==> src/rtl/function_unit_pkg.sv <==
// Shared types and constants for the sequential function unit.
// Opcode space, block decode and FSM states are used by the top and by fu_comb_core.
package function_unit_pkg;

    typedef enum logic [3:0] {
        FS_ADD   = 4'b0000,
        FS_ADDC  = 4'b0001,
        FS_PASSA = 4'b0010,
        FS_INCA  = 4'b0011,
        FS_NEGB  = 4'b0100,
        FS_NEGA  = 4'b0101,
        FS_SUB   = 4'b0110,
        FS_DECA  = 4'b0111,
        FS_AND   = 4'b1000,
        FS_NOTA  = 4'b1001,
        FS_NOTB  = 4'b1010,
        FS_OR    = 4'b1011,
        FS_MOD   = 4'b1100,
        FS_SHL   = 4'b1101,
        FS_SHR   = 4'b1110,
        FS_SRA   = 4'b1111
    } fs_e;

    // Block decode on fs[3:2]; the arithmetic block ignores fs[2].
    localparam logic [1:0] BLK_ARITH = 2'b00;
    localparam logic [1:0] BLK_LOGIC = 2'b10;
    localparam logic [1:0] BLK_SHIFT = 2'b11;

    typedef enum logic {
        IDLE  = 1'b0,
        SHIFT = 1'b1
    } state_e;

    function automatic logic is_arith(input logic [3:0] fs);
        return fs[3] == BLK_ARITH[1];
    endfunction

endpackage

==> src/rtl/fu_comb_core.sv <==
// Combinational arithmetic/logic core: result plus overflow and carry.
// Shift-block opcodes produce zero here; the top owns the shift datapath.
module fu_comb_core
    import function_unit_pkg::*;
#(
    parameter int unsigned WIDTH = 8
) (
    input  logic [3:0]       fs,
    input  logic [WIDTH-1:0] a,
    input  logic [WIDTH-1:0] b,
    output logic [WIDTH-1:0] res_c,
    output logic             v_c,
    output logic             c_c
);

    logic [WIDTH-1:0] x;
    logic [WIDTH-1:0] y;
    logic             cin;
    logic [WIDTH:0]   sum;
    logic             cmsb;
    logic [WIDTH-1:0] lgc;

    // All arithmetic forms map onto x + y + cin.
    always_comb begin
        x   = a;
        y   = '0;
        cin = 1'b0;
        case (fs_e'(fs))
            FS_ADD:   y = b;
            FS_ADDC:  begin y = b; cin = 1'b1; end
            FS_PASSA: ;
            FS_INCA:  cin = 1'b1;
            FS_NEGB:  begin x = '0; y = ~b; cin = 1'b1; end
            FS_NEGA:  begin x = '0; y = ~a; cin = 1'b1; end
            FS_SUB:   begin y = ~b; cin = 1'b1; end
            FS_DECA:  y = '1;
            default:  ;
        endcase
    end

    assign sum  = {1'b0, x} + {1'b0, y} + (WIDTH+1)'(cin);
    // Carry into the MSB recovered from the MSB sum bit.
    assign cmsb = sum[WIDTH-1] ^ x[WIDTH-1] ^ y[WIDTH-1];

    always_comb begin
        lgc = '0;
        case (fs[1:0])
            2'b00: lgc = a & b;
            2'b01: lgc = ~a;
            2'b10: lgc = ~b;
            2'b11: lgc = a | b;
            default: lgc = '0;
        endcase
    end

    always_comb begin
        res_c = '0;
        v_c   = 1'b0;
        c_c   = 1'b0;
        if (is_arith(fs)) begin
            res_c = sum[WIDTH-1:0];
            c_c   = sum[WIDTH];
            v_c   = cmsb ^ sum[WIDTH];
        end else if (fs[3:2] == BLK_LOGIC) begin
            res_c = lgc;
        end
    end

endmodule

==> src/rtl/function_unit_seq.sv <==
// Registered function unit with valid/ready handshake and a one-bit-per-cycle shifter.
// Optional sticky overflow flag enabled by defining FUNCTION_UNIT_STICKY_V_EN.
module function_unit_seq
    import function_unit_pkg::*;
#(
    parameter int unsigned WIDTH = 8,
    parameter int unsigned SHW   = $clog2(WIDTH)
) (
    input  logic             clk,
    input  logic             rst_n,
    input  logic             in_valid,
    output logic             in_ready,
    input  logic [3:0]       fs,
    input  logic [WIDTH-1:0] op_a,
    input  logic [WIDTH-1:0] op_b,
    output logic             out_valid,
    input  logic             out_ready,
    output logic [WIDTH-1:0] result,
    output logic             v,
    output logic             c,
    output logic             n,
    output logic             z,
`ifdef FUNCTION_UNIT_STICKY_V_EN
    output logic             v_sticky,
    input  logic             v_clr,
`endif
    output logic             busy
);

    state_e           state;
    state_e           state_nx;
    logic [WIDTH-1:0] work;
    logic [WIDTH-1:0] work_nx;
    logic [WIDTH-1:0] work_step;
    logic [SHW-1:0]   cnt;
    logic [SHW-1:0]   cnt_nx;
    logic [1:0]       kind;
    logic [1:0]       kind_nx;

    logic [WIDTH-1:0] res_nx;
    logic             v_nx;
    logic             c_nx;
    logic             n_nx;
    logic             z_nx;
    logic             out_valid_nx;
    logic             busy_nx;
    logic             done;

    logic [WIDTH-1:0] core_res;
    logic             core_v;
    logic             core_c;
    logic [SHW-1:0]   amt;
    logic             shift_blk;
    logic             iter_op;
    logic             accept;
    logic [WIDTH-1:0] direct_shift;

    fu_comb_core #(.WIDTH(WIDTH)) u_core (
        .fs    (fs),
        .a     (op_a),
        .b     (op_b),
        .res_c (core_res),
        .v_c   (core_v),
        .c_c   (core_c)
    );

    assign amt       = op_a[SHW-1:0];
    assign shift_blk = (fs[3:2] == BLK_SHIFT);
    // Only shifts by a nonzero amount need the iterative path; mod is single-cycle.
    assign iter_op   = shift_blk && (fs != 4'(FS_MOD)) && (amt != '0);
    assign in_ready  = (state == IDLE) && (!out_valid || out_ready);
    assign accept    = in_valid && in_ready;

    always_comb begin
        direct_shift = op_b;
        if (fs == 4'(FS_MOD)) begin
            direct_shift = op_b & ~({WIDTH{1'b1}} << amt);
        end
    end

    always_comb begin
        case (kind)
            2'b01:   work_step = {work[WIDTH-2:0], 1'b0};
            2'b10:   work_step = {1'b0, work[WIDTH-1:1]};
            default: work_step = {work[WIDTH-1], work[WIDTH-1:1]};
        endcase
    end

    // State register.
    always_ff @(posedge clk or negedge rst_n) begin
        if (!rst_n) begin
            state <= IDLE;
        end else begin
            state <= state_nx;
        end
    end

    // Next-state logic.
    always_comb begin
        state_nx = state;
        case (state)
            IDLE:    if (accept && iter_op) state_nx = SHIFT;
            SHIFT:   if (cnt == SHW'(1)) state_nx = IDLE;
            default: state_nx = IDLE;
        endcase
    end

    // Datapath and output next values.
    always_comb begin
        done    = 1'b0;
        res_nx  = result;
        v_nx    = v;
        c_nx    = c;
        work_nx = work;
        cnt_nx  = cnt;
        kind_nx = kind;
        case (state)
            IDLE: begin
                if (accept) begin
                    if (iter_op) begin
                        work_nx = op_b;
                        cnt_nx  = amt;
                        kind_nx = fs[1:0];
                    end else begin
                        done   = 1'b1;
                        res_nx = shift_blk ? direct_shift : core_res;
                        v_nx   = core_v;
                        c_nx   = core_c;
                    end
                end
            end
            SHIFT: begin
                work_nx = work_step;
                cnt_nx  = SHW'(cnt - SHW'(1));
                if (cnt == SHW'(1)) begin
                    done   = 1'b1;
                    res_nx = work_step;
                    v_nx   = 1'b0;
                    c_nx   = 1'b0;
                end
            end
            default: ;
        endcase
        n_nx         = res_nx[WIDTH-1];
        z_nx         = (res_nx == '0);
        // A completion in the same cycle as a drain replaces the old result.
        out_valid_nx = done || (out_valid && !out_ready);
        busy_nx      = (state_nx != IDLE);
    end

    always_ff @(posedge clk or negedge rst_n) begin
        if (!rst_n) begin
            result    <= '0;
            v         <= 1'b0;
            c         <= 1'b0;
            n         <= 1'b0;
            z         <= 1'b0;
            out_valid <= 1'b0;
            busy      <= 1'b0;
            work      <= '0;
            cnt       <= '0;
            kind      <= '0;
        end else begin
            result    <= res_nx;
            v         <= v_nx;
            c         <= c_nx;
            n         <= n_nx;
            z         <= z_nx;
            out_valid <= out_valid_nx;
            busy      <= busy_nx;
            work      <= work_nx;
            cnt       <= cnt_nx;
            kind      <= kind_nx;
        end
    end

`ifdef FUNCTION_UNIT_STICKY_V_EN
    // Clear has priority over a simultaneous overflow completion.
    always_ff @(posedge clk or negedge rst_n) begin
        if (!rst_n) begin
            v_sticky <= 1'b0;
        end else if (v_clr) begin
            v_sticky <= 1'b0;
        end else if (done && v_nx) begin
            v_sticky <= 1'b1;
        end
    end
`endif

endmodule

==> config.mk <==
export PLATFORM = asap7
export DESIGN_NAME = function_unit_seq
export DESIGN_NICKNAME = d
export VERILOG_FILES = /design/src/rtl/function_unit_pkg.sv /design/src/rtl/fu_comb_core.sv /design/src/rtl/function_unit_seq.sv
export SDC_FILE = /design/constraint.sdc
export NUM_CORES = 1
export LEC_CHECK = 0
export BUFFER_PORTS_ARGS = -buffer_cell BUFx2_ASAP7_75t_R
export CAP_MARGIN = 30
export CORE_MARGIN = 1
export CORE_UTILIZATION = 55
export CORNER = TC
export CTS_BUF_LIST = BUFx4_ASAP7_75t_R BUFx8_ASAP7_75t_R BUFx16f_ASAP7_75t_R
export CTS_CLUSTER_DIAMETER = 8
export DETAILED_ROUTE_END_ITERATION = 8
export GPL_TIMING_DRIVEN = 0
export MAX_ROUTING_LAYER = M5
export PLACE_DENSITY_LB_ADDON = 0.15
export SLEW_MARGIN = 20
export SYNTH_ARGS = -nofsm -noshare
export SYNTH_HDL_FRONTEND = slang
export SYNTH_SLANG_ARGS = --single-unit
==> constraint.sdc <==
# times in ps, capacitances in fF
create_clock -name clk -period 750 [get_ports clk]
set_input_delay 75 -clock clk [delete_from_list [all_inputs] [get_ports clk]]
set_output_delay 75 -clock clk [all_outputs]
set_load 5 [all_outputs]
# Word-level counts from Yosys, hierarchy flattened
# Cells that the tools add are included.
word_totals:
  latch_bits: 0
  n_memories: 0
  in_bits: 24
  romBits: 0
  ram_bits: 0
  ff_bits: 27
classes:
  n_lt_le_gt_ge: 0
  n_mux: 35
  add_sub_neg: 3
  n_bitwise: 10
  div_mod_pow: 0
  eq_ne: 20
  shifts: 1
  multipliers: 0
  n_reduce_logical: 21
op_table:
  columns: ["op", "n"]
  rows:
  - ["$mux W8", 10]
  - ["$pmux W8 S4", 2]
  - ["$pmux W8 S2", 3]
  - ["$not A8 Y8", 3]
  - ["$and A8 B8 Y8", 2]
  - ["$eq A4 B3 Y1 const B", 4]
  - ["$mux W1", 13]
  - ["$eq A2 B2 Y1 const B", 5]
  - ["$add A8 B8 Y9", 1]
  - ["$add A9 B1 Y9", 1]
  - ["$logic_not A8 Y1", 1]
  - ["$or A8 B8 Y8", 1]
  - ["$pmux W1 S2", 4]
  - ["$shl A8 B3 Y8 const A", 1]
  - ["$logic_and A1 B1 Y1", 6]
  - ["$mux W3", 2]
  - ["$ne A2 B2 Y1 const B", 3]
  - ["$pmux W3 S2", 1]
  - ["$reduce_and A3 Y1", 2]
  - ["$reduce_or A2 Y1", 3]
  - ["$reduce_or A5 Y1", 1]
  - ["$eq A2 B1 Y1 const B", 2]
  - ["$eq A4 B1 Y1 const B", 1]
  - ["$eq A4 B2 Y1 const B", 1]
  - ["other kinds (13)", 17]

# Depth between registers and ports, before layout
# Gate-level depths: netlist (run 1).
depth:
  ltp_word: 12
  depth_mapped: 18

# Hierarchy
# A second synthesis (run 1) with hierarchy kept.
hier_totals:
  cells_unflattened: 371
  hier_area_um2: 44.148
by_module_without_submodules:
  columns: ["module", "area_per_inst_um2", "cells_per_inst", "seq_area_each_um2", "instances"]
  rows:
  - ["function_unit_seq", 26.244, 195, 9.856, 1]
  - ["fu_comb_core", 17.904, 176, 0.000, 1]

# Worst setup path before layout (run 1)
# No wires, ideal clock.
synth_path:
  kind: "input to register"
  start: "input fs[1]"
  end: "register z"
  slack_ps: 143.7
  path_stages: 18
  t_arrival_ps: 584.1
  required_time_ps: 727.8
  path_cell_list: "BUFx2 -> BUFx2 -> BUFx2 -> OR3x1 -> AO32x1 -> NAND2x1 -> FAx1 -> INVx1 -> FAx1 -> AND4x1 -> AO211x2 -> AO32x1 -> AO31x2 -> MAJx2 -> XOR2x2 -> AO221x1 -> AOI221x1 -> AND5x2"
synth_between:
  elab_chain_cells: 11
  word_cells_on_any_way: 33
  classes_between: "add/sub (2); eq/ne (11); mux (11); reduce/logical (9)"
synth_lines:
  columns: ["item", "line", "source"]
  rows:
  - ["start, declared", "function_unit_seq.sv:13", "input logic [3:0] fs,"]
  - ["$eq A4 B1 Y1 (tied with other cells)", "fu_comb_core.sv:28", "case (fs_e'(fs))"]
  - ["$reduce_or A2 Y1 (no line)", null, null]
  - ["$pmux W8 S4 / $mux W8 (equally long branches)", "fu_comb_core.sv:28", null]
  - ["$add A8 B8 Y9", "fu_comb_core.sv:41", "assign sum = {1'b0, x} + {1'b0, y} + (WIDTH+1)'(cin);"]
  - ["$add A9 B1 Y9", "fu_comb_core.sv:41", null]
  - ["$mux W8", "fu_comb_core.sv:60", "if (is_arith(fs)) begin"]
  - ["$mux W8", "function_unit_seq.sv:126", "res_nx = shift_blk ? direct_shift : core_res;"]
  - ["$mux W8 (*)", "function_unit_seq.sv:120", "if (iter_op) begin"]
  - ["$mux W8 (*)", "function_unit_seq.sv:119", "if (accept) begin"]
  - ["$pmux W8 S2 (*)", "function_unit_seq.sv:117", "case (state)"]
  - ["$logic_not A8 Y1 (*)", "function_unit_seq.sv:145", "z_nx = (res_nx == '0);"]
  - ["net z_nx", "function_unit_seq.sv:44", "logic z_nx;"]
  - ["end signal, assigned", "function_unit_seq.sv:168", "z <= z_nx;"]
  - ["end, declared", "function_unit_seq.sv:22", "output logic z,"]
# The timed path passes the listed nets; every way through them passes the cells marked *.
# A chain may end at the register's enable or synchronous reset.

# Worst setup path after layout (run 1)
# Ends and elaborated chain as after synthesis.

==> impl_metrics.prom, run 1 <==
# TYPE chip_impl_metric gauge
chip_impl_metric{name="finalWorstPathRequiredPeriod",unit="ps"} 597.1
chip_impl_metric{name="globalplace.congestion",unit=""} 0.6080
chip_impl_metric{name="power",unit="mW"} 0.3275
chip_impl_metric{name="finalSetupTns",unit="ps"} 0
chip_impl_metric{name="preCtsSetupSlack",unit="ps"} 94.76
chip_impl_metric{name="setup-violations-final",unit=""} 0
chip_impl_metric{name="irDropWorstVdd",unit="uV"} 2143
chip_impl_info{name="layout.cells.most_common",value="BUFx2_ASAP7_75t_R"} 1
chip_impl_metric{name="routed_wire_length_per_instance",unit="um"} 2.048
chip_impl_metric{name="netlist_area",unit="sq um"} 43.65
chip_impl_metric{name="flow.area_growth_from_synthesis",unit="%"} 13.49
chip_impl_metric{name="clk_path_buf_depth",unit=""} 2
chip_impl_metric{name="post_route_clock_skew",unit="ps"} 4.022
chip_impl_metric{name="power_density",unit="nW/um^2"} 6610
chip_impl_metric{name="synth.avg_cell_area",unit="sq um"} 0.1183
chip_impl_metric{name="drive_above_1_share",unit=""} 0.3672
chip_impl_metric{name="dr_wl_m3",unit="um"} 520
chip_impl_info{name="end_kind",value="register"} 1
chip_impl_metric{name="instances_no_fill",unit=""} 497
chip_impl_metric{name="grtUsageTotal",unit=""} 0.1338
chip_impl_info{name="layout.cells.most_common_list",value="61 x BUFx2_ASAP7_75t_R, 50 x INVx1_ASAP7_75t_R, 29 x AO21x1_ASAP7_75t_R"} 1
chip_impl_metric{name="grt_overflow_total",unit=""} 0
chip_impl_metric{name="critical_path.max_fanout",unit=""} 10
chip_impl_metric{name="clkTransAtPathRegs",unit="ps"} 29
chip_impl_metric{name="finalNetCount",unit=""} 460
chip_impl_metric{name="critPathArrivalTime",unit="ps"} 635
chip_impl_metric{name="timing.final.hold_violations",unit=""} 0
chip_impl_metric{name="initial_core_util",unit=""} 0.5705
chip_impl_metric{name="cts-buffers-inserted",unit=""} 3
chip_impl_metric{name="clock_sink_count",unit=""} 26
chip_impl_metric{name="synthesis.instances",unit=""} 369
chip_impl_metric{name="die-height",unit="um"} 10.91
chip_impl_metric{name="worstMarginPinSlew",unit="ps"} 116.9
chip_impl_metric{name="overall_die_area",unit="sq um"} 119.0
chip_impl_metric{name="timing.critical_path.required",unit="ps"} 788
chip_impl_metric{name="place.port_buffers",unit=""} 35
chip_impl_info{name="cpMostUsedCell",value="BUFx2_ASAP7_75t_R"} 1
chip_impl_metric{name="yosysWarnings",unit=""} 1
chip_impl_metric{name="count_of_distinct_cell_types_in_the_synthesized_netlist",unit=""} 35
chip_impl_metric{name="drt-vias-per-instance",unit=""} 7.561
chip_impl_metric{name="place_inst",unit=""} 493
chip_impl_metric{name="diodes",unit=""} 0
chip_impl_metric{name="final-max-slew-violation-count",unit=""} 0
chip_impl_metric{name="synth_seq_cells",unit=""} 26
chip_impl_info{name="worstPathCellList",value="BUFx2 > BUFx2 > BUFx2 > OR3x1 > AO32x1 > NAND2x1 > FAx1 > INVx1 > FAx1 > AND4x1 > AO211x2 > AO32x1 > AO31x2 > MAJx2 > XOR2x2 > AO221x1 > AOI221x1 > AND5x2"} 1
chip_impl_info{name="crit_family",value="compound AO/OA/AOI/OAI gates"} 1
chip_impl_metric{name="route.detailed.drc",unit=""} 0
chip_impl_metric{name="clock_latency_on_the_worst_skew_pair",unit="ps"} 55
chip_impl_info{name="worst_hold_path_type",value="input port to asynchronous set/reset pin"} 1
chip_impl_metric{name="cp.depth",unit=""} 18
chip_impl_metric{name="wl_m4",unit="um"} 87
chip_impl_metric{name="critical_path.max_stage_delay",unit="ps"} 46
chip_impl_metric{name="count_of_h_tree_levels_built_during_cts",unit=""} 1
chip_impl_metric{name="m2_length",unit="um"} 401
chip_impl_info{name="rsz0062_at_grt",value="no"} 1
chip_impl_metric{name="die_x",unit="um"} 10.91
chip_impl_metric{name="post_cts.repair.setup_buffers",unit=""} 0
chip_impl_metric{name="timing.final.ws_setup",unit="ps"} 152.9
chip_impl_metric{name="timing.max_cap.violations",unit=""} 0
chip_impl_metric{name="postRouteAntennaNets",unit=""} 0
chip_impl_metric{name="firstDrtPassIters",unit=""} 4
chip_impl_info{name="outcome",value="finished clean"} 1
chip_impl_metric{name="top_level_ports",unit=""} 39
chip_impl_info{name="cts_tree",value="built"} 1
chip_impl_info{name="worst_setup_path_start_kind",value="input port"} 1
chip_impl_info{name="setup.worst_path.class",value="input port to register"} 1
chip_impl_metric{name="r2r_cells",unit=""} 12
chip_impl_metric{name="dr.first_iter.drc_count",unit=""} 92
chip_impl_metric{name="dp_hpwl",unit="um"} 810
chip_impl_metric{name="ys_seq_area_frac",unit=""} 0.2258
chip_impl_metric{name="maxSlewHeadroom",unit=""} 0.6347
chip_impl_metric{name="vias",unit=""} 3758
chip_impl_metric{name="power.leakage",unit="nW"} 33.87
chip_impl_info{name="cts.root.buffer_cell",value="BUFx4_ASAP7_75t_R"} 1
chip_impl_metric{name="post_detailed_routing_wire_length",unit="um"} 1018
chip_impl_metric{name="wire_length_of_the_first_global_routing_pass",unit="um"} 1622
chip_impl_metric{name="achievable-frequency",unit="MHz"} 1675
chip_impl_metric{name="path_buf_inv",unit=""} 4
chip_impl_metric{name="placement_rows",unit=""} 32
chip_impl_metric{name="min_period_over_period",unit=""} 0.7961
chip_impl_metric{name="cts_resized",unit=""} 0
chip_impl_metric{name="fill_cells",unit=""} 455
chip_impl_metric{name="core_area",unit="sq um"} 76.52
chip_impl_info{name="slowest_stage_cell_on_the_critical_path",value="FAx1_ASAP7_75t_R"} 1
chip_impl_metric{name="cts_hold_buffers",unit=""} 0
chip_impl_metric{name="first_global_vias",unit=""} 3358
chip_impl_metric{name="grt_start_max_net_pins",unit=""} 27
## stage by stage
stage          hold slack (ps)  utilization  area [sq um]
3_5_place_dp             58.42       0.6425         49.16
4_1_cts                  34.50       0.6475         49.54
2_1_floorplan            53.84            -         44.75
3_3_place_gp             57.60       0.6425         49.16
5_1_grt                  35.07       0.6475         49.54
6_report                 31.75       0.6475         49.54
## area by class of cell
cell class              instances  area (sq um)  share of cell area
repair buffers                 35         2.552             0.05150
clock inverters                 1       0.07290            0.001471
multi-input cells             264         29.38              0.5930
well taps                      64         1.866             0.03767
clock buffers                   3        0.3062            0.006180
plain buffers                  28         2.187             0.04414
tie cells                      26         1.137             0.02295
inverters                      50         2.187             0.04414
flip-flops and latches         26         9.856              0.1989
## logic make-up after synthesis
logic type / count (synthesis) / share of synthesized area
adder cells (fa/ha/maj): 3 / 0.01236
AO/OA/AOI/OAI: 139 / 0.3968
other: 1 / 0.001002
XOR/XNOR: 7 / 0.02572
AND/OR/NAND/NOR: 115 / 0.2381
buffers and inverters: 78 / 0.1002
flip-flops: 26 / 0.2258
## where the power goes
group / total (mW) / switching (mW) / internal, mW / leakage (nW)
Clock: 0.0205 / 0.0126 / 0.00788 / 0.435
Combinational: 0.218 / 0.122 / 0.0962 / 28.8
Sequential: 0.0889 / 0.0176 / 0.0713 / 4.63
Total: 0.327 / 0.152 / 0.175 / 33.9
## worst register-to-register path, stage by stage (launching register included)
cell and delay, ps:
DFFASRHQNx1_ASAP7_75t_R 81, OA21x2_ASAP7_75t_R 30, BUFx2_ASAP7_75t_R 22, INVx1_ASAP7_75t_R 13, OR3x2_ASAP7_75t_R 46, OR2x2_ASAP7_75t_R 28, AO221x1_ASAP7_75t_R 31, OA211x2_ASAP7_75t_R 36
AO221x1_ASAP7_75t_R 34, BUFx6f_ASAP7_75t_R 19, OR3x1_ASAP7_75t_R 30, NOR2x1_ASAP7_75t_R 15, AND5x2_ASAP7_75t_R 42
## flip-flops by register name, summed over array words and instances, names as in the netlist
register   flops
n              1
v              1
cnt            3
c              1
z              1
out_valid      1
busy           1
kind           2
work           8
result         7
## routing by layer
layer / part of all wire / global-route usage
M7: 0 / -
M6: 0 / -
M5: 0.0079 / 0.008333
M4: 0.085 / 0.01571
M3: 0.51 / 0.2220
M2: 0.39 / 0.2472
## worst paths after layout
check                                from         to  slack (ps)
worst max-delay path                fs[1]          z         153
worst min-delay path                rst_n    work[7]          32
worst max register to register       busy          z         311
worst min register to register    work[0]    work[0]          56
max in group asynchronous           rst_n     cnt[1]         689
min in group clk                out_ready  out_valid          47
## synth_stat cells
cell / instances / area share
AO32x1_ASAP7_75t_R: 6 / 0.016
XNOR2x2_ASAP7_75t_R: 2 / 0.0073
AO31x2_ASAP7_75t_R: 1 / 0.0053
AO222x2_ASAP7_75t_R: 2 / 0.0080
TIEHIx1_ASAP7_75t_R: 1 / 0.0010
OR3x2_ASAP7_75t_R: 1 / 0.0023
AOI22x1_ASAP7_75t_R: 2 / 0.0067
INVx1_ASAP7_75t_R: 50 / 0.050
AOI221x1_ASAP7_75t_R: 5 / 0.023
MAJx2_ASAP7_75t_R: 1 / 0.0030
OAI21x1_ASAP7_75t_R: 6 / 0.016
AO22x1_ASAP7_75t_R: 3 / 0.0090
AO21x1_ASAP7_75t_R: 29 / 0.058
NOR2x1_ASAP7_75t_R: 15 / 0.030
AOI21x1_ASAP7_75t_R: 15 / 0.040
OA31x2_ASAP7_75t_R: 1 / 0.0050
XOR2x2_ASAP7_75t_R: 5 / 0.018
OR2x2_ASAP7_75t_R: 12 / 0.024
BUFx2_ASAP7_75t_R: 26 / 0.043
AO211x2_ASAP7_75t_R: 3 / 0.016
AO221x1_ASAP7_75t_R: 16 / 0.053
OAI22x1_ASAP7_75t_R: 6 / 0.020
AND4x1_ASAP7_75t_R: 3 / 0.0070
AOI211x1_ASAP7_75t_R: 5 / 0.020
AND2x2_ASAP7_75t_R: 24 / 0.048
NAND2x1_ASAP7_75t_R: 20 / 0.040
NOR3x1_ASAP7_75t_R: 1 / 0.0037
AND5x2_ASAP7_75t_R: 1 / 0.0067
BUFx6f_ASAP7_75t_R: 2 / 0.0067
AND3x1_ASAP7_75t_R: 23 / 0.046
FAx1_ASAP7_75t_R: 2 / 0.0094
OA211x2_ASAP7_75t_R: 25 / 0.067
OA21x2_ASAP7_75t_R: 14 / 0.033
OR3x1_ASAP7_75t_R: 15 / 0.030
DFFASRHQNx1_ASAP7_75t_R: 26 / 0.23
Note: power is estimated with default switching activity, not from simulation.
==> run 2: changes to the inputs <==
--- a/config.mk
+++ b/config.mk
@@ -5,10 +5,11 @@
 export SDC_FILE = /design/constraint.sdc
 export NUM_CORES = 1
 export LEC_CHECK = 0
+export ABC_AREA = 1
 export BUFFER_PORTS_ARGS = -buffer_cell BUFx2_ASAP7_75t_R
 export CAP_MARGIN = 30
 export CORE_MARGIN = 1
-export CORE_UTILIZATION = 55
+export CORE_UTILIZATION = 54
 export CORNER = TC
 export CTS_BUF_LIST = BUFx4_ASAP7_75t_R BUFx8_ASAP7_75t_R BUFx16f_ASAP7_75t_R
 export CTS_CLUSTER_DIAMETER = 8
==> constraint.sdc (replaced) <==
# times in ps, capacitances in fF
create_clock -name clk -period 534 [get_ports clk]
set_input_delay 53.4 -clock clk [delete_from_list [all_inputs] [get_ports clk]]
set_output_delay 53.4 -clock clk [all_outputs]
set_load 5 [all_outputs]
==> impl_metrics.prom, run 2 <==
# TYPE chip_impl_metric gauge
chip_impl_info{name="outcome",value="finished clean"} 1
chip_impl_metric{name="drt-vias-per-instance",unit=""} 6.886
chip_impl_metric{name="irDropWorstVdd",unit="uV"} 2402
chip_impl_metric{name="achievable-frequency",unit="MHz"} 2141
chip_impl_metric{name="core_area",unit="sq um"} 84.77
chip_impl_metric{name="preCtsSetupSlack",unit="ps"} 15.10
chip_impl_metric{name="cts-buffers-inserted",unit=""} 3
chip_impl_metric{name="diodes",unit=""} 0
chip_impl_metric{name="placement_rows",unit=""} 34
chip_impl_metric{name="drive_above_1_share",unit=""} 0.2442
chip_impl_metric{name="synth.avg_cell_area",unit="sq um"} 0.1136
chip_impl_metric{name="dr.first_iter.drc_count",unit=""} 80
chip_impl_info{name="cts_tree",value="built"} 1
chip_impl_metric{name="cts_hold_buffers",unit=""} 0
chip_impl_info{name="cts.root.buffer_cell",value="BUFx4_ASAP7_75t_R"} 1
chip_impl_metric{name="clk_path_buf_depth",unit=""} 2
chip_impl_metric{name="largest_register_ffs",unit=""} 8
chip_impl_info{name="layout.cells.most_common",value="INVx1_ASAP7_75t_R"} 1
chip_impl_metric{name="min_period_over_period",unit=""} 0.8746
chip_impl_metric{name="finalNetCount",unit=""} 502
chip_impl_metric{name="power_density",unit="nW/um^2"} 8285
chip_impl_metric{name="r2r_cells",unit=""} 16
chip_impl_metric{name="timing.final.hold_violations",unit=""} 0
chip_impl_metric{name="dp_hpwl",unit="um"} 849.7
chip_impl_metric{name="combined_area_of_the_multi_input_logic_cells",unit="sq um"} 31.55
chip_impl_metric{name="worstMarginPinSlew",unit="ps"} 122.3
chip_impl_metric{name="clock_latency_on_the_worst_skew_pair",unit="ps"} 55
chip_impl_metric{name="setup-violations-final",unit=""} 0
chip_impl_metric{name="synth_compound_area_frac",unit=""} 0.3926
chip_impl_metric{name="place.port_buffers",unit=""} 36
chip_impl_metric{name="top_level_ports",unit=""} 39
chip_impl_metric{name="route.detailed.drc",unit=""} 0
chip_impl_info{name="worst_hold_path_type",value="input port to asynchronous set/reset pin"} 1
chip_impl_metric{name="synth_simple_gate_area_frac",unit=""} 0.2552
chip_impl_info{name="main_combinational_cell_family_by_area_after_synthesis",value="compound AO/OA/AOI/OAI gates"} 1
chip_impl_metric{name="critPathArrivalTime",unit="ps"} 505
chip_impl_metric{name="fill_cells",unit=""} 507
chip_impl_metric{name="grtUsageTotal",unit=""} 0.1321
chip_impl_metric{name="post_detailed_routing_wire_length",unit="um"} 1034
chip_impl_info{name="setup.worst_path.class",value="input port to register"} 1
chip_impl_metric{name="instances_no_fill",unit=""} 543
chip_impl_metric{name="firstDrtPassIters",unit=""} 3
chip_impl_info{name="layout.cells.most_common_list",value="70 x INVx1_ASAP7_75t_R, 52 x NOR2x1_ASAP7_75t_R, 43 x BUFx2_ASAP7_75t_R"} 1
chip_impl_metric{name="ys_seq_area_frac",unit=""} 0.2116
chip_impl_info{name="worst_setup_path_start_kind",value="input port"} 1
chip_impl_info{name="register_with_the_most_flip_flops",value="work"} 1
chip_impl_metric{name="place_inst",unit=""} 539
chip_impl_metric{name="timing.max_cap.violations",unit=""} 0
chip_impl_metric{name="maxSlewHeadroom",unit=""} 0.6178
chip_impl_info{name="ys_dominant_reg_cell",value="DFFASRHQNx1_ASAP7_75t_R"} 1
chip_impl_metric{name="timing.critical_path.required",unit="ps"} 572
chip_impl_metric{name="netlist_area",unit="sq um"} 46.57
chip_impl_metric{name="synthesis.instances",unit=""} 410
chip_impl_metric{name="clock_sink_count",unit=""} 26
chip_impl_metric{name="vias",unit=""} 3739
chip_impl_info{name="synth.top_cells.by_count",value="70 x INVx1_ASAP7_75t_R, 52 x NOR2x1_ASAP7_75t_R, 39 x AOI21x1_ASAP7_75t_R"} 1
chip_impl_info{name="synthTopCellsByArea",value="DFFASRHQNx1_ASAP7_75t_R 21%, AOI21x1_ASAP7_75t_R 9.8%, NOR2x1_ASAP7_75t_R 9.8%"} 1
chip_impl_metric{name="rrSetupSlack",unit="ps"} 144
chip_impl_metric{name="cts_resized",unit=""} 0
chip_impl_metric{name="final-max-slew-violation-count",unit=""} 0
chip_impl_metric{name="flow.area_growth_from_synthesis",unit="%"} 13.27
chip_impl_metric{name="die_x",unit="um"} 11.29
chip_impl_metric{name="synthAdderAreaFrac",unit=""} 0.008766
chip_impl_metric{name="globalplace.congestion",unit=""} 0.5894
chip_impl_metric{name="power",unit="mW"} 0.4371
chip_impl_metric{name="routed_wire_length_per_instance",unit="um"} 1.904
chip_impl_metric{name="post_route_cell_area",unit="sq um"} 52.75
chip_impl_metric{name="postRouteAntennaNets",unit=""} 0
chip_impl_info{name="end_kind",value="register"} 1
chip_impl_metric{name="count_of_distinct_cell_types_in_the_synthesized_netlist",unit=""} 36
chip_impl_metric{name="wire_length_of_the_first_global_routing_pass",unit="um"} 1651
chip_impl_info{name="top_regs",value="work (8), result (7), cnt (3)"} 1
chip_impl_metric{name="critical_path.max_fanout",unit=""} 10
chip_impl_info{name="rsz0062_at_grt",value="no"} 1
chip_impl_metric{name="seq_area",unit="sq um"} 9.856
chip_impl_metric{name="grt_overflow_total",unit=""} 0
chip_impl_metric{name="yosysWarnings",unit=""} 1
chip_impl_metric{name="count_of_h_tree_levels_built_during_cts",unit=""} 1
chip_impl_info{name="synthMostInstantiatedCell",value="INVx1_ASAP7_75t_R"} 1
chip_impl_metric{name="placed_area",unit="sq um"} 52.27
chip_impl_metric{name="synth_seq_cells",unit=""} 26
chip_impl_metric{name="post_route_clock_skew",unit="ps"} 3.396
chip_impl_metric{name="post_cts.repair.setup_buffers",unit=""} 0
chip_impl_metric{name="power.leakage",unit="nW"} 35.11
chip_impl_metric{name="clkTransAtPathRegs",unit="ps"} 28
chip_impl_metric{name="timing.final.ws_setup",unit="ps"} 66.97
chip_impl_metric{name="ys_async_sr_fraction",unit=""} 1.000
chip_impl_metric{name="initial_core_util",unit=""} 0.5494
chip_impl_metric{name="first_global_vias",unit=""} 3477
chip_impl_metric{name="finalSetupTns",unit="ps"} 0
chip_impl_metric{name="grt_start_max_net_pins",unit=""} 27
chip_impl_metric{name="finalWorstPathRequiredPeriod",unit="ps"} 467.0
chip_impl_metric{name="die-height",unit="um"} 11.29
chip_impl_info{name="synthDominantAreaCellType",value="DFFASRHQNx1_ASAP7_75t_R"} 1
chip_impl_metric{name="synth_top_cell_area_share",unit=""} 0.2116
chip_impl_metric{name="overall_die_area",unit="sq um"} 127.4
chip_impl_metric{name="synth_xor_area_frac",unit=""} 0.02098
-- run 2: layout make-up --
cell class / instances / area share
well taps: 68 / 0.03759
tie cells: 26 / 0.02156
plain buffers: 14 / 0.02902
inverters: 77 / 0.06799
flip-flops and latches: 26 / 0.1868
multi-input cells: 292 / 0.5981
clock buffers: 4 / 0.009121
repair buffers: 36 / 0.04975
-- run 2: per-stage QoR --
| stage | utilization | hold slack [ps] |
|---|---|---|
| 2_1_floorplan | - | 32.24 |
| 3_3_place_gp | 0.6166 | 57.94 |
| 3_5_place_dp | 0.6166 | 59.55 |
| 4_1_cts | 0.6223 | 13.91 |
| 5_1_grt | 0.6223 | 14.05 |
| 6_report | 0.6223 | 10.20 |
-- run 2: kinds of logic after synthesis --
family,count (synthesis)
compound gates,158
simple gates,126
xor+xnor,6
flops,26
buf+inv,91
fa+ha+maj,2
other cells,1
-- run 2: report_power, final --
part           internal [mW]  leakage (nW)  total [mW]  switching, mW
sequential            0.0969          4.55       0.117         0.0197
combinational          0.108          30.0       0.287          0.178
clock                 0.0165         0.597      0.0338         0.0172
total                  0.222          35.1       0.437          0.215
-- run 2: critical path, cell delays in order --
cell and delay (ps):
BUFx2_ASAP7_75t_R 18, BUFx3_ASAP7_75t_R 31, NAND2x1_ASAP7_75t_R 19, NOR2x1_ASAP7_75t_R 27, INVx2_ASAP7_75t_R 28, OA211x2_ASAP7_75t_R 50, FAx1_ASAP7_75t_R 23, INVx1_ASAP7_75t_R 25
FAx1_ASAP7_75t_R 42, INVx1_ASAP7_75t_R 29, NOR3x1_ASAP7_75t_R 24, NAND2x1_ASAP7_75t_R 20, AOI21x1_ASAP7_75t_R 24, AND2x2_ASAP7_75t_R 27, OAI21x1_ASAP7_75t_R 12, AOI21x1_ASAP7_75t_R 19
NAND2x1_ASAP7_75t_R 16, NOR2x2_ASAP7_75t_R 10
-- run 2: path summary, 6_finish.rpt --
kind                       startpoint         to
max in group asynchronous       rst_n  result[2]
setup reg to reg                 busy          z
setup / recovery                fs[0]          z
min in group clk              op_b[2]    work[2]
hold / removal                  rst_n    work[4]
hold reg to reg               work[5]    work[5]
-- run 2: layer usage --
| metal | GRT usage | vias up | routed length (um) |
|---|---|---|---|
| M7 | - | - | 0 |
| M6 | - | 0 | 0 |
| M5 | 0.01575 | 0 | 17 |
| M4 | 0.01130 | 20 | 94 |
| M3 | 0.2291 | 205 | 550 |
| M2 | 0.2295 | 2059 | 371 |
| M1 | - | 1455 | - |
==> run 3: changes to the inputs <==
--- a/config.mk
+++ b/config.mk
@@ -14,7 +14,6 @@
 export CTS_BUF_LIST = BUFx4_ASAP7_75t_R BUFx8_ASAP7_75t_R BUFx16f_ASAP7_75t_R
 export CTS_CLUSTER_DIAMETER = 8
 export DETAILED_ROUTE_END_ITERATION = 8
-export GPL_TIMING_DRIVEN = 0
 export MAX_ROUTING_LAYER = M5
 export PLACE_DENSITY_LB_ADDON = 0.15
 export SLEW_MARGIN = 20
==> impl_metrics.prom, run 3 (synthesized netlist as in run 2, its figures left out) <==
# TYPE chip_impl_metric gauge
chip_impl_info{name="outcome",value="finished clean"} 1
chip_impl_info{name="cts_tree",value="built"} 1
chip_impl_metric{name="critical_path.max_fanout",unit=""} 9
chip_impl_metric{name="dr.first_iter.drc_count",unit=""} 106
chip_impl_info{name="setup.worst_path.class",value="input port to register"} 1
chip_impl_metric{name="firstDrtPassIters",unit=""} 4
chip_impl_metric{name="count_of_h_tree_levels_built_during_cts",unit=""} 1
chip_impl_metric{name="drive_above_1_share",unit=""} 0.2378
chip_impl_metric{name="grt.m4_usage",unit=""} 0.008718
chip_impl_metric{name="clock_sink_count",unit=""} 26
chip_impl_metric{name="achievable-frequency",unit="MHz"} 2230
chip_impl_info{name="crit_family",value="simple AND/OR/NAND/NOR gates"} 1
chip_impl_metric{name="timing.final.ws_setup",unit="ps"} 85.50
chip_impl_metric{name="power",unit="mW"} 0.4270
chip_impl_metric{name="clkTransAtPathRegs",unit="ps"} 27
chip_impl_metric{name="timing.critical_path.required",unit="ps"} 572
chip_impl_metric{name="fill_cells",unit=""} 547
chip_impl_metric{name="post_detailed_routing_wire_length",unit="um"} 1030
chip_impl_info{name="slowest_stage_cell_on_the_critical_path",value="OA211x2_ASAP7_75t_R"} 1
chip_impl_metric{name="largest_register_ffs",unit=""} 8
chip_impl_info{name="worst_hold_path_type",value="input port to asynchronous set/reset pin"} 1
chip_impl_metric{name="timing.max_cap.violations",unit=""} 0
chip_impl_metric{name="path_buf_inv",unit=""} 4
chip_impl_metric{name="vias",unit=""} 3667
chip_impl_metric{name="place_inst",unit=""} 536
chip_impl_info{name="rsz0062_at_grt",value="no"} 1
chip_impl_metric{name="power_density",unit="nW/um^2"} 8215
chip_impl_info{name="layout.cells.most_common_list",value="70 x INVx1_ASAP7_75t_R, 52 x NOR2x1_ASAP7_75t_R, 39 x AOI21x1_ASAP7_75t_R"} 1
chip_impl_metric{name="diodes",unit=""} 0
chip_impl_metric{name="clk_path_buf_depth",unit=""} 2
chip_impl_metric{name="critPathArrivalTime",unit="ps"} 486
chip_impl_metric{name="clock_latency_on_the_worst_skew_pair",unit="ps"} 54
chip_impl_metric{name="timing.final.hold_violations",unit=""} 0
chip_impl_metric{name="routed_wire_length_per_instance",unit="um"} 1.911
chip_impl_metric{name="critical_path.max_stage_delay",unit="ps"} 38
chip_impl_metric{name="power.leakage",unit="nW"} 33.99
chip_impl_info{name="top_regs",value="work (8), result (7), cnt (3)"} 1
chip_impl_metric{name="overall_die_area",unit="sq um"} 127.4
chip_impl_metric{name="core_area",unit="sq um"} 84.77
chip_impl_metric{name="cts_resized",unit=""} 0
chip_impl_metric{name="instances_no_fill",unit=""} 539
chip_impl_metric{name="postLayoutCoreUtil",unit=""} 0.6132
chip_impl_metric{name="maxSlewHeadroom",unit=""} 0.6374
chip_impl_metric{name="place.port_buffers",unit=""} 38
chip_impl_metric{name="finalNetCount",unit=""} 499
chip_impl_metric{name="globalplace.congestion",unit=""} 0.6043
chip_impl_info{name="layout.cells.most_common",value="INVx1_ASAP7_75t_R"} 1
chip_impl_metric{name="die-height",unit="um"} 11.29
chip_impl_metric{name="first_global_vias",unit=""} 3456
chip_impl_metric{name="die_x",unit="um"} 11.29
chip_impl_metric{name="route.detailed.drc",unit=""} 0
chip_impl_metric{name="dp_hpwl",unit="um"} 873.1
chip_impl_metric{name="preCtsSetupSlack",unit="ps"} 29.68
chip_impl_metric{name="cts_hold_buffers",unit=""} 0
chip_impl_metric{name="grt_start_max_net_pins",unit=""} 27
chip_impl_metric{name="grtUsageTotal",unit=""} 0.1363
chip_impl_metric{name="setup-violations-final",unit=""} 0
chip_impl_metric{name="top_level_ports",unit=""} 39
chip_impl_info{name="end_kind",value="register"} 1
chip_impl_metric{name="flow.area_growth_from_synthesis",unit="%"} 11.61
chip_impl_metric{name="initial_core_util",unit=""} 0.5494
chip_impl_info{name="worstPathCellList",value="BUFx2 > INVx8 > NAND2x2 > NOR2x1 > NOR2x1 > AO21x1 > OA211x2 > FAx1 > INVx1 > FAx1 > INVx1 > NOR3x1 > NAND2x1 > AOI21x1 > AND2x2 > OAI21x1 > AOI21x1 > NAND2x1 > NOR2x2"} 1
chip_impl_info{name="grt-busiest-layer",value="M2"} 1
chip_impl_metric{name="post_cts.repair.setup_buffers",unit=""} 0
chip_impl_metric{name="final-max-slew-violation-count",unit=""} 0
chip_impl_metric{name="grt_overflow_total",unit=""} 0
chip_impl_metric{name="placement_rows",unit=""} 34
chip_impl_metric{name="finalWorstPathRequiredPeriod",unit="ps"} 448.5
chip_impl_info{name="cts.root.buffer_cell",value="BUFx4_ASAP7_75t_R"} 1
chip_impl_metric{name="post_route_clock_skew",unit="ps"} 3.034
chip_impl_metric{name="finalSetupTns",unit="ps"} 0
chip_impl_metric{name="globalRoutem3Util",unit=""} 0.2370
chip_impl_info{name="worst_setup_path_start_kind",value="input port"} 1
chip_impl_info{name="register_with_the_most_flip_flops",value="work"} 1
chip_impl_metric{name="postRouteAntennaNets",unit=""} 0
chip_impl_metric{name="min_period_over_period",unit=""} 0.8399
chip_impl_metric{name="irDropWorstVdd",unit="uV"} 3005
chip_impl_metric{name="worstMarginPinSlew",unit="ps"} 116.0
chip_impl_metric{name="drt-vias-per-instance",unit=""} 6.803
chip_impl_metric{name="groute.layer.m2.usage",unit=""} 0.2384
chip_impl_metric{name="cts-buffers-inserted",unit=""} 3
chip_impl_metric{name="wire_length_of_the_first_global_routing_pass",unit="um"} 1697
## run 3: cell count changes in the layout (fill, tap and decap cells not counted)
cell                 delta
BUFx2_ASAP7_75t_R       -5
BUFx3_ASAP7_75t_R       +5
BUFx12f_ASAP7_75t_R     -2
BUFx6f_ASAP7_75t_R      -1
BUFx8_ASAP7_75t_R       -1
## run 3: layout make-up
class	count	area [sq um]	share of cell area
Clock buffer	3	0.3062	0.005891
Tie cell	26	1.137	0.02188
Multi-Input combinational cell	292	31.55	0.6070
Inverter	77	3.587	0.06900
Sequential cell	26	9.856	0.1896
Tap cell	68	1.983	0.03815
Timing Repair Buffer	47	3.558	0.06844
## run 3: worst paths after layout
check / from / end / slack, ps / cells past startpoint
max reg2reg: busy / z / 156 / 15
max in group asynchronous: rst_n / v / 494 / 1
max: fs[3] / z / 86 / 19
min: rst_n / work[4] / 12 / 1
min reg2reg: work[5] / work[5] / 59 / 1
min in group clk: op_b[7] / work[7] / 27 / 2
## run 3: power by group
| part | switching, mW | internal, mW |
|---|---|---|
| clock network | 0.0170 | 0.0103 |
| logic | 0.177 | 0.105 |
| registers | 0.0207 | 0.0970 |
## run 3: routing by layer
layer / wire [um] / part of all wire
M4: 77 / 0.075
M6: 0 / 0
M3: 561 / 0.54
M2: 372 / 0.36
M5: 18 / 0.017
M7: 0 / 0
## run 3: stage by stage
stage / hold WS [ps] / instance area (sq um)
after floorplan: 32.24 / 47.66
after global placement: 58.30 / 51.67
after detailed placement: 59.90 / 51.67
after CTS: 14.90 / 51.98
after global routing: 15.14 / 51.98
final: 12.39 / 51.98
